`src/rtl/matmul_pkg.sv`:
```
// Shared constants and types for the complex matrix-multiply datapath.
package matmul_pkg;

  // Default width of the accumulator results (signed Q20.11).
  localparam int ANCHOPALABRA = 32;

  // Number of fractional bits in the Q20.11 accumulator format.
  localparam int ACC_FRAC = 11;

  // Result collector phases: gather a full matrix, then stream it out.
  typedef enum logic [0:0] {
    COLLECT = 1'b0,
    DRAIN   = 1'b1
  } state_e;

  // Index width that never collapses to zero bits.
  function automatic int clog2_min1(input int value);
    int w;
    w = $clog2(value);
    if (w < 1) begin
      w = 1;
    end else begin
      w = w;
    end
    return w;
  endfunction

endpackage

```
`src/rtl/result_collector_if.sv`:
```
// Row-major result stream: valid/ready handshake with data and row/col tags.
interface result_collector_if #(
  parameter int W    = matmul_pkg::ANCHOPALABRA,
  parameter int RC_W = 2
);
  logic            out_valid;
  logic            out_ready;
  logic [W-1:0]    out_real;
  logic [W-1:0]    out_imag;
  logic [RC_W-1:0] out_row;
  logic [RC_W-1:0] out_col;
  logic            out_last;

  modport master (
    output out_valid, out_real, out_imag, out_row, out_col, out_last,
    input  out_ready
  );

  modport slave (
    input  out_valid, out_real, out_imag, out_row, out_col, out_last,
    output out_ready
  );
endinterface

```
`src/rtl/result_collector_buf.sv`:
```
// Element store for one result matrix: synchronous write, combinational read.
module result_buf #(
  parameter int W     = 64,
  parameter int DEPTH = 9,
  parameter int IDX_W = 4
) (
  input  logic             clk,
  input  logic             we_i,
  input  logic [IDX_W-1:0] waddr_i,
  input  logic [W-1:0]     wdata_i,
  input  logic [IDX_W-1:0] raddr_i,
  output logic [W-1:0]     rdata_o
);
  localparam logic [IDX_W-1:0] LAST_ADDR = IDX_W'(DEPTH - 1);

  // Contents are deliberately not reset; a matrix is always rewritten before it is read.
  logic [W-1:0] mem_q [DEPTH];

  // Write port: store one element when enabled and the address is in range.
  always_ff @(posedge clk) begin
    if (we_i && (waddr_i <= LAST_ADDR)) begin
      mem_q[waddr_i] <= wdata_i;
    end
  end

  // Read port: out-of-range addresses return zero instead of undefined data.
  always_comb begin
    rdata_o = '0;
    if (raddr_i <= LAST_ADDR) begin
      rdata_o = mem_q[raddr_i];
    end else begin
      rdata_o = '0;
    end
  end
endmodule

```
`src/rtl/result_collector.sv`:
```
// Buffers one DIM x DIM complex result matrix from the accumulators and
// streams it out row-major with row/col tags over a valid/ready interface.
module result_collector #(
  parameter int ANCHOPALABRA = matmul_pkg::ANCHOPALABRA,
  parameter int DIM          = 3
) (
  input  logic                    clk,
  input  logic                    rst,
  input  logic                    ena,
  input  logic                    flag_r,
  input  logic                    flag_i,
  input  logic [ANCHOPALABRA-1:0] acc_r,
  input  logic [ANCHOPALABRA-1:0] acc_i,
  result_collector_if.master      out_if,
  output logic                    busy,
  output logic                    done,
  output logic                    err
);
  import matmul_pkg::*;

  localparam int N     = DIM * DIM;
  localparam int IDX_W = clog2_min1(N);
  localparam int RC_W  = clog2_min1(DIM);
  localparam logic [IDX_W-1:0] LAST_IDX = IDX_W'(N - 1);
  localparam logic [IDX_W-1:0] IDX_ONE  = IDX_W'(1);
  localparam logic [IDX_W-1:0] IDX_ZERO = IDX_W'(0);
  localparam logic [RC_W-1:0]  COL_LAST = RC_W'(DIM - 1);
  localparam logic [RC_W-1:0]  RC_ONE   = RC_W'(1);
  localparam logic [RC_W-1:0]  RC_ZERO  = RC_W'(0);

  state_e                      state_q, state_d;
  logic [IDX_W-1:0]            wr_idx_q, wr_idx_d;
  logic [IDX_W-1:0]            rd_idx_q, rd_idx_d;
  logic [RC_W-1:0]             row_q, row_d;
  logic [RC_W-1:0]             col_q, col_d;
  logic                        flag_q;
  logic                        err_q, err_d;
  logic                        done_q, done_d;
  logic                        we_s;
  logic                        capture_s;
  logic                        valid_s;
  logic                        handshake_s;
  logic                        last_s;
  logic [2*ANCHOPALABRA-1:0]   rdata_s;

  // A flag held high for several cycles is one event; ena gates capture only.
  assign capture_s   = ena && flag_r && !flag_q;
  assign valid_s     = (state_q == DRAIN);
  assign handshake_s = valid_s && out_if.out_ready;
  assign last_s      = (rd_idx_q == LAST_IDX);

  result_buf #(
    .W    (2 * ANCHOPALABRA),
    .DEPTH(N),
    .IDX_W(IDX_W)
  ) u_buf (
    .clk    (clk),
    .we_i   (we_s),
    .waddr_i(wr_idx_q),
    .wdata_i({acc_r, acc_i}),
    .raddr_i(rd_idx_q),
    .rdata_o(rdata_s)
  );

  // Next-state logic: fill the buffer in COLLECT, walk it row-major in DRAIN.
  always_comb begin
    state_d  = state_q;
    wr_idx_d = wr_idx_q;
    rd_idx_d = rd_idx_q;
    row_d    = row_q;
    col_d    = col_q;
    we_s     = 1'b0;
    done_d   = 1'b0;
    err_d    = err_q;
    if (flag_i != flag_r) begin
      err_d = 1'b1;
    end else begin
      err_d = err_q;
    end
    case (state_q)
      COLLECT: begin
        if (capture_s) begin
          we_s = 1'b1;
          if (wr_idx_q == LAST_IDX) begin
            wr_idx_d = IDX_ZERO;
            rd_idx_d = IDX_ZERO;
            row_d    = RC_ZERO;
            col_d    = RC_ZERO;
            state_d  = DRAIN;
          end else begin
            wr_idx_d = wr_idx_q + IDX_ONE;
          end
        end else begin
          wr_idx_d = wr_idx_q;
        end
      end
      DRAIN: begin
        // Captures while draining are dropped; they only flag an overrun.
        if (capture_s) begin
          err_d = 1'b1;
        end else begin
          err_d = err_d;
        end
        if (handshake_s) begin
          rd_idx_d = rd_idx_q + IDX_ONE;
          if (col_q == COL_LAST) begin
            col_d = RC_ZERO;
            row_d = row_q + RC_ONE;
          end else begin
            col_d = col_q + RC_ONE;
          end
          if (last_s) begin
            state_d = COLLECT;
            done_d  = 1'b1;
          end else begin
            state_d = DRAIN;
          end
        end else begin
          rd_idx_d = rd_idx_q;
        end
      end
      default: begin
        state_d = COLLECT;
      end
    endcase
  end

  // State, counters, flag history and status registers.
  always_ff @(posedge clk or posedge rst) begin
    if (rst) begin
      state_q  <= COLLECT;
      wr_idx_q <= IDX_ZERO;
      rd_idx_q <= IDX_ZERO;
      row_q    <= RC_ZERO;
      col_q    <= RC_ZERO;
      flag_q   <= 1'b0;
      err_q    <= 1'b0;
      done_q   <= 1'b0;
    end else begin
      state_q  <= state_d;
      wr_idx_q <= wr_idx_d;
      rd_idx_q <= rd_idx_d;
      row_q    <= row_d;
      col_q    <= col_d;
      flag_q   <= flag_r;
      err_q    <= err_d;
      done_q   <= done_d;
    end
  end

  // Data and tags are forced to zero whenever no element is offered.
  assign out_if.out_valid = valid_s;
  assign out_if.out_real  = valid_s ? rdata_s[2*ANCHOPALABRA-1:ANCHOPALABRA] : '0;
  assign out_if.out_imag  = valid_s ? rdata_s[ANCHOPALABRA-1:0] : '0;
  assign out_if.out_row   = valid_s ? row_q : RC_ZERO;
  assign out_if.out_col   = valid_s ? col_q : RC_ZERO;
  assign out_if.out_last  = valid_s && last_s;
  assign busy             = valid_s;
  assign done             = done_q;
  assign err              = err_q;
endmodule

```
`src/flat_wrapper.sv`:
```
// flat-port wrapper written by rule: the top's interface ports become plain ports
module result_collector_flat import matmul_pkg::*;
#(
  parameter int ANCHOPALABRA = matmul_pkg::ANCHOPALABRA,
  parameter int DIM          = 3
)
  (clk, rst, ena, flag_r, flag_i, acc_r, acc_i, busy, done, err, out_if_out_valid, out_if_out_real, out_if_out_imag, out_if_out_row, out_if_out_col, out_if_out_last, out_if_out_ready);
  result_collector_if #(.W((32)), .RC_W((2))) out_if_i ();
  input  logic clk;
  input  logic rst;
  input  logic ena;
  input  logic flag_r;
  input  logic flag_i;
  input  logic [ANCHOPALABRA-1:0] acc_r;
  input  logic [ANCHOPALABRA-1:0] acc_i;
  output logic busy;
  output logic done;
  output logic err;
  output wire logic [$bits(out_if_i.out_valid)-1:0] out_if_out_valid;
  output wire logic [$bits(out_if_i.out_real)-1:0] out_if_out_real;
  output wire logic [$bits(out_if_i.out_imag)-1:0] out_if_out_imag;
  output wire logic [$bits(out_if_i.out_row)-1:0] out_if_out_row;
  output wire logic [$bits(out_if_i.out_col)-1:0] out_if_out_col;
  output wire logic [$bits(out_if_i.out_last)-1:0] out_if_out_last;
  input wire logic [$bits(out_if_i.out_ready)-1:0] out_if_out_ready;
  assign out_if_out_valid = out_if_i.out_valid;
  assign out_if_out_real = out_if_i.out_real;
  assign out_if_out_imag = out_if_i.out_imag;
  assign out_if_out_row = out_if_i.out_row;
  assign out_if_out_col = out_if_i.out_col;
  assign out_if_out_last = out_if_i.out_last;
  assign out_if_i.out_ready = out_if_out_ready;
  result_collector #(.ANCHOPALABRA(ANCHOPALABRA), .DIM(DIM)) u_core (.clk(clk), .rst(rst), .ena(ena), .flag_r(flag_r), .flag_i(flag_i), .acc_r(acc_r), .acc_i(acc_i), .out_if(out_if_i), .busy(busy), .done(done), .err(err));
endmodule
```
`config.mk`:
```
export PLATFORM = asap7
export DESIGN_NAME = result_collector_flat
export DESIGN_NICKNAME = d
export VERILOG_FILES = /design/src/rtl/matmul_pkg.sv /design/src/rtl/result_collector_if.sv /design/src/rtl/result_collector_buf.sv /design/src/rtl/result_collector.sv /design/src/flat_wrapper.sv
export SDC_FILE = /design/constraint.sdc
export NUM_CORES = 1
export LEC_CHECK = 0
export ABC_AREA = 1
export BUFFER_PORTS_ARGS = -buffer_cell BUFx4_ASAP7_75t_R
export CORE_MARGIN = 0.5
export CORE_UTILIZATION = 56
export CORNER = TC
export CTS_CLUSTER_SIZE = 30
export DETAILED_ROUTE_END_ITERATION = 7
export PLACE_DENSITY = 0.83
export SLEW_MARGIN = 20
export SYNTH_ARGS = -nofsm -noshare
export SYNTH_HDL_FRONTEND = slang
export SYNTH_SLANG_ARGS = --single-unit
```
`constraint.sdc`:
```
# times in ps, capacitances in fF
create_clock -name clk -period 265 [get_ports clk]
set_input_delay 0 -clock clk [delete_from_list [all_inputs] [get_ports clk]]
set_output_delay 0 -clock clk [all_outputs]
set_load 5 [all_outputs]
```
# [Word-level counts from Yosys, hierarchy flattened]
# Memories as Yosys holds them, arrays and structs flattened.
# Cells that the tools add are included.
[classes] addsub=4 order_cmp=2 eq_ne=8 mux=33 n_bitwise=1 reduce_logical=9
[ops] cell="32-bit two-way mux" n=2
[ops] cell="64-bit two-way mux" n=1
[ops] cell="2-bit two-way mux" n=8
[ops] cell="4-bit two-way mux" n=4
[ops] cell="1-bit two-way mux" n=14
[ops] cell="4-bit by 1-bit adder with 4-bit output, second input constant" n=2
[ops] cell="4-bit equality test, second input constant" n=2
[ops] cell="4-bit <= comparator, second input constant" n=2
[ops] cell="2-bit case mux with 2 select lines" n=2
[ops] cell="4-bit case mux with 2 select lines" n=1
[ops] cell="1-bit logical AND" n=5
[ops] cell="2-bit by 1-bit adder with 2-bit output, second input constant" n=2
[ops] cell="2-bit by 1-bit != test with 1-bit output, second input constant" n=2
[ops] cell="2-bit != test, second input constant" n=2
[ops] cell="4-bit AND reduction" n=1
[ops] cell="3-bit AND reduction" n=1
[ops] cell="2-bit equality test, second input constant" n=1
[ops] cell="1-bit case mux with 2 select lines" n=1
[ops] cell="2-bit AND reduction" n=1
[ops] cell="1-bit zero test" n=1
[ops] cell="1-bit != test" n=1
[ops] cell="1-bit inverter" n=1
[totals] ff_bits=16 ram_bits=576 input_bits=70 out_inout_bits=73 mem_count=1
[memory_table] name="u_core.u_buf.mem_q" words=9 word_bits=64 read_ports=1 rd_clocked_by_memory_dff=0 write_ports=1 line_no="result_collector_buf.sv:17" source="logic [W-1:0] mem_q [DEPTH];"

# [Logic depth before layout (Yosys ltp)]
[depth] ltp_word=7 ltp_mapped=9 ltp_nobuf=7

# [Hierarchy]
# A second synthesis with hierarchy kept.
[unflattened] hier_cells=3987 area_unflattened_um2=478.195
[modules_own_cells] mod="result_buf" n_inst=1 cells_each=3809 area_per_inst_um2=457.593
[modules_own_cells] mod="result_collector" n_inst=1 cells_each=178 area_per_inst_um2=20.602

# [Worst setup path after synthesis]
# OpenSTA, ideal clock, no wires.
[synth_timing] kind="register to register" startpoint="register u_core.wr_idx_q[3]" endpoint="memory u_core.u_buf.mem_q[4][43]" setup_ps=18.3 arrival_time_ps=266.6 required_time_ps=246.7 slack_ps=-19.9 stages_incl_launch_ff=9 n_path_buf=2 path_cell_list="DFFASRHQNx1 INVx2 NOR2x1 INVx1 NOR2x1 NAND2x1 BUFx2 BUFx2 OA21x2"
[synth_via] elab_chain_cells=4
[synth_rtl] element="from (decl)" line_no="result_collector.sv:32" source="logic [IDX_W-1:0] wr_idx_q, wr_idx_d;"
[synth_rtl] element="from (signal assigned)" line_no="result_collector.sv:141" source="wr_idx_q <= wr_idx_d;"
[synth_rtl] element="4-bit <= comparator" line_no="result_collector_buf.sv:21" source="if (we_i && (waddr_i <= LAST_ADDR)) begin"
[synth_rtl] element="1-bit logical AND" line_no="result_collector_buf.sv:21"
[synth_rtl] element="1-bit two-way mux" line_no="result_collector_buf.sv:21"
[synth_rtl] element="1-bit two-way mux (implied by the code)" line_no="result_collector_buf.sv:22" source="mem_q[waddr_i] <= wdata_i;"
[synth_rtl] element="to (decl)" line_no="result_collector_buf.sv:17"
# Parallel ways exist; a longest one is shown, timed or not.

# [Final worst setup path]
[layout_timing] startpoint="register u_core.rd_idx_q[1]" endpoint="output out_if_out_real[4]"
[layout_via] elab_chain_cells=3 elab_cells_between_ends=4 classes_between="1 x order compare; 2 x mux; 1 x memory"
[layout_rtl] element="from (decl)" line_no="result_collector.sv:33" source="logic [IDX_W-1:0] rd_idx_q, rd_idx_d;"
[layout_rtl] element="from (signal assigned)" line_no="result_collector.sv:142" source="rd_idx_q <= rd_idx_d;"
[layout_rtl] element="memory 9 x 64 bit / 4-bit <= comparator (equally long branches)"
[layout_rtl] element="64-bit two-way mux (*)" line_no="result_collector_buf.sv:29" source="if (raddr_i <= LAST_ADDR) begin"
[layout_rtl] element="32-bit two-way mux (*)" line_no="result_collector.sv:153" source="assign out_if.out_real = valid_s ? rdata_s[2*ANCHOPALABRA-1:ANCHOPALABRA] : '0;"
[layout_rtl] element="to (decl)" line_no="flat_wrapper.sv:20" source="output wire logic [$bits(out_if_i.out_real)-1:0] out_if_out_real;"
# Every way passes the cells marked *; elsewhere a longest branch is shown, timed or not.

==> impl_metrics.csv <==
group,metric,value,unit
setup_path,crit_start,"u_core.rd_idx_q[1]",
setup_path,slowest_delay,72,ps
job,cap_violations,0,
placement,hpwl,7.03,mm
logic_synthesis,syn-cell-area,489,sq um
timing,fin_crit_sh,1.47,
placement,port-buffer-count,142,
timing,drv_slew,0,
setup_path,cp-start-kind,"register",
logic_synthesis,synth_area_per_cell,0.125,sq um
placement,preCtsSetupSlack,-21.0,ps
floorplan,fp.dieH,30.6,um
detailed_routing,wire_per_inst,2.99,um
timing,period_needed,389,ps
outcome,status,"finished with violations",
clocking,cts_tree,"built",
setup_path,crit_chain,"BUFx6f > BUFx6f > BUFx24 > AO21x1 > OAI21x1 > AOI21x1 > AOI21x1 > BUFx6f",
grt,grt_pass1_vias,33194,
logic_synthesis,synth_area_leaders,"DFFHQNx1 34%, AOI21x1 12%, NOR3x1 8.5%, NOR2x1 8.4%, AO21x1 7.0%",
clocking,numCtsBuffers,35,
logic_synthesis,synth_cells,3910,
logic_synthesis,synth_top_area_frac,0.343,
pwr,power.density,27200,nW/um^2
setup_path,r2r-start,"u_core.busy",
logic_synthesis,synth.distinct_cells,29,
setup_path,slowest_stage,"DFFASRHQNx1",
detailed_routing,routed_wl,14.0,mm
timing,rsz0062_at_grt,"true",
pwr,vdd_drop_max,11200,uV
grt,grt_pass1_wl,18.6,mm
floorplan,die_x,30.6,um
clocking,clk_pin_slew_worst_paths,20,ps
detailed_routing,vias,38313,
grt,grt-ovfl-total,0,
floorplan,start_util,0.564,
floorplan,io_pins,143,
finish,drive_gt1_frac,0.318,
setup_path,end_kind,"primary output",
detailed_routing,drt_iter0_drc,765,
timing,worstMarginPinSlew,153,ps
detailed_routing,drtPass1Iterations,6,
timing,relSlewSlack,0.522,
finish,final_common_cell,"DFFHQNx1",
detailed_routing,ant_nets,0,
clocking,clockBufferDepth,3,
timing,hold_ws,4.62,ps
detailed_routing,via_per_inst,8.15,
setup_path,reg2reg_slack,-59,ps
setup_path,path_buf_inv,4,
finish,n_fill_cell,3155,
timing,finalHoldViolCount,0,
floorplan,core,868,sq um
setup_path,crit_type,"register to primary output",
detailed_routing,drc_errors,0,
setup_path,cp_top_family,"buffers and inverters",
clocking,clock_sinks,592,
setup_path,cp.arrival,389,ps
min_path,min_from,"acc_r[8]",
clocking,insertion_delay,99,ps
timing,fin_ws,-124,ps
logic_synthesis,synth_top_area_cell,"DFFHQNx1",
floorplan,die_area,934,sq um
finish,final_nets,4472,
setup_path,cp_max_fo,30,
logic_synthesis,ys_seq_area_frac,0.356,
setup_path,cp.required,265,ps
floorplan,row_count,109,
finish,diodes,0,
outcome,violations,"setup timing",
placement,gp_congestion,0.567,
finish,final_cell_mix,"576 x DFFHQNx1, 513 x AOI21x1, 396 x INVx1, 392 x NOR2x1, 390 x AO21x1",
grt,grt_max_degree,67,
logic_synthesis,ys.warnings.count,1,
clocking,cts-root-buf,"BUFx8",
pwr,p_leak,639,nW
finish,syn_to_final_growth,28.4,%
min_path,hold_class,"input pin to register",
grt,gr-usage-all-layers,0.157,
placement,place_inst,4223,
clocking,htree_levels,2,
timing,clock_skew,11.9,ps
setup_path,crit_top_cell,"BUFx6f",
timing,max_clock_freq,2570,MHz
timing,finalSetupViolCount,650,
logic_synthesis,ys_ff_latch,592,
finish,finalNonFillerCells,4701,
[final cells by class]
class / count / area [sq um] / area share
timing repair buffer: 838 / 118 / 0.187
sequential: 592 / 174 / 0.277
inverter: 408 / 18.4 / 0.0293
tap: 273 / 7.96 / 0.0127
tie: 16 / 0.700 / 0.00111
clock inverter: 9 / 1.49 / 0.00237
timing repair inverter: 3 / 0.321 / 0.000510
multi-input combinational: 2508 / 294 / 0.468
clock buffer: 54 / 13.9 / 0.0221
[cells in the mapped netlist (all sizes together)]
cell / instances
DFFHQN: 576
AOI21: 513
NOR2: 469
INV: 408
BUF: 401
AO21: 390
NAND2: 272
OAI21: 263
NOR3: 259
OA21: 130
OR3: 130
AND2: 69
DFFASRHQN: 16
NAND3: 5
XOR2: 3
OR4: 2
AO22: 1
AOI22: 1
OAI22: 1
TIEHI: 1
[metal layers]
metal / wire length, um / track usage
M2: 4200 / 0.373
M3: 7210 / 0.334
M4: 2120 / 0.0270
M5: 485 / 0.0238
M6: 5 / 0
M7: 18 / 0
[kinds of logic after synthesis]
kind of cell / share of synthesized area
flip-flops: 0.356
other: 0.0000894
AND/OR/NAND/NOR: 0.256
AO/OA/AOI/OAI: 0.283
XOR/XNOR: 0.000983
buffers and inverters: 0.105
[where the power goes]
group / internal (mW) / total (mW) / switching, mW
Clock: 1.11 / 2.14 / 1.02
Sequential: 4.99 / 5.88 / 0.888
Combinational: 3.66 / 9.05 / 5.39
[worst register-to-register path, stage by stage, from the launching register on]
cell,delay (ps)
DFFASRHQNx1,63
BUFx3,25
INVx5,8
NOR3x2,30
NAND2x2,28
BUFx6f,24
BUFx12f,20
BUFx12f,22
BUFx3,22
BUFx12f,18
OR3x1,33
NAND2x1,15
[registers in the layout, summed over array words and instances, names as in the netlist]
| name | cells |
|---|---|
| u_core.wr_idx_q | 4 |
| u_core.row_q | 2 |
| u_core.done | 1 |
| u_core.col_q | 2 |
| u_core.busy | 1 |
| u_core.u_buf.mem_q | 576 |
| u_core.rd_idx_q | 4 |
| u_core.err | 1 |
| u_core.flag_q | 1 |
[path summary, 6_finish.rpt]
check                                                  to  cells past startpoint
worst max-delay path                   out_if_out_real[4]                      8
worst min-delay path            u_core.u_buf.mem_q[2][40]                      6
worst max register to register   u_core.u_buf.mem_q[3][7]                     11
worst min register to register  u_core.u_buf.mem_q[3][39]                      2
max in group asynchronous              u_core.wr_idx_q[0]                      7
min in group asynchronous                     u_core.done                      7
[stage by stage]
step	power, mW	util	setup TNS [ps]	instance area, sq um
after floorplan	12.5	-	-339	491
after global placement	13.5	0.596	-3368	517
after detailed placement	13.6	0.596	-5058	517
after CTS	16.2	0.691	-21253	600
after global routing	17.4	0.724	-34049	628
final	17.1	0.724	-30732	628
[what timing repair did]
item | in CTS | in global routing
setup endpoints to repair | 600 | 650
endpoints found under the hold margin | 605 | 0
pin swaps | 80 | 158
cloned | 44 | 43
setup buffers | 42 | 53
hold buffers | 249 | 0
resized for setup | 567 | 343
No activity file was read; power rests on OpenSTA's default activity.
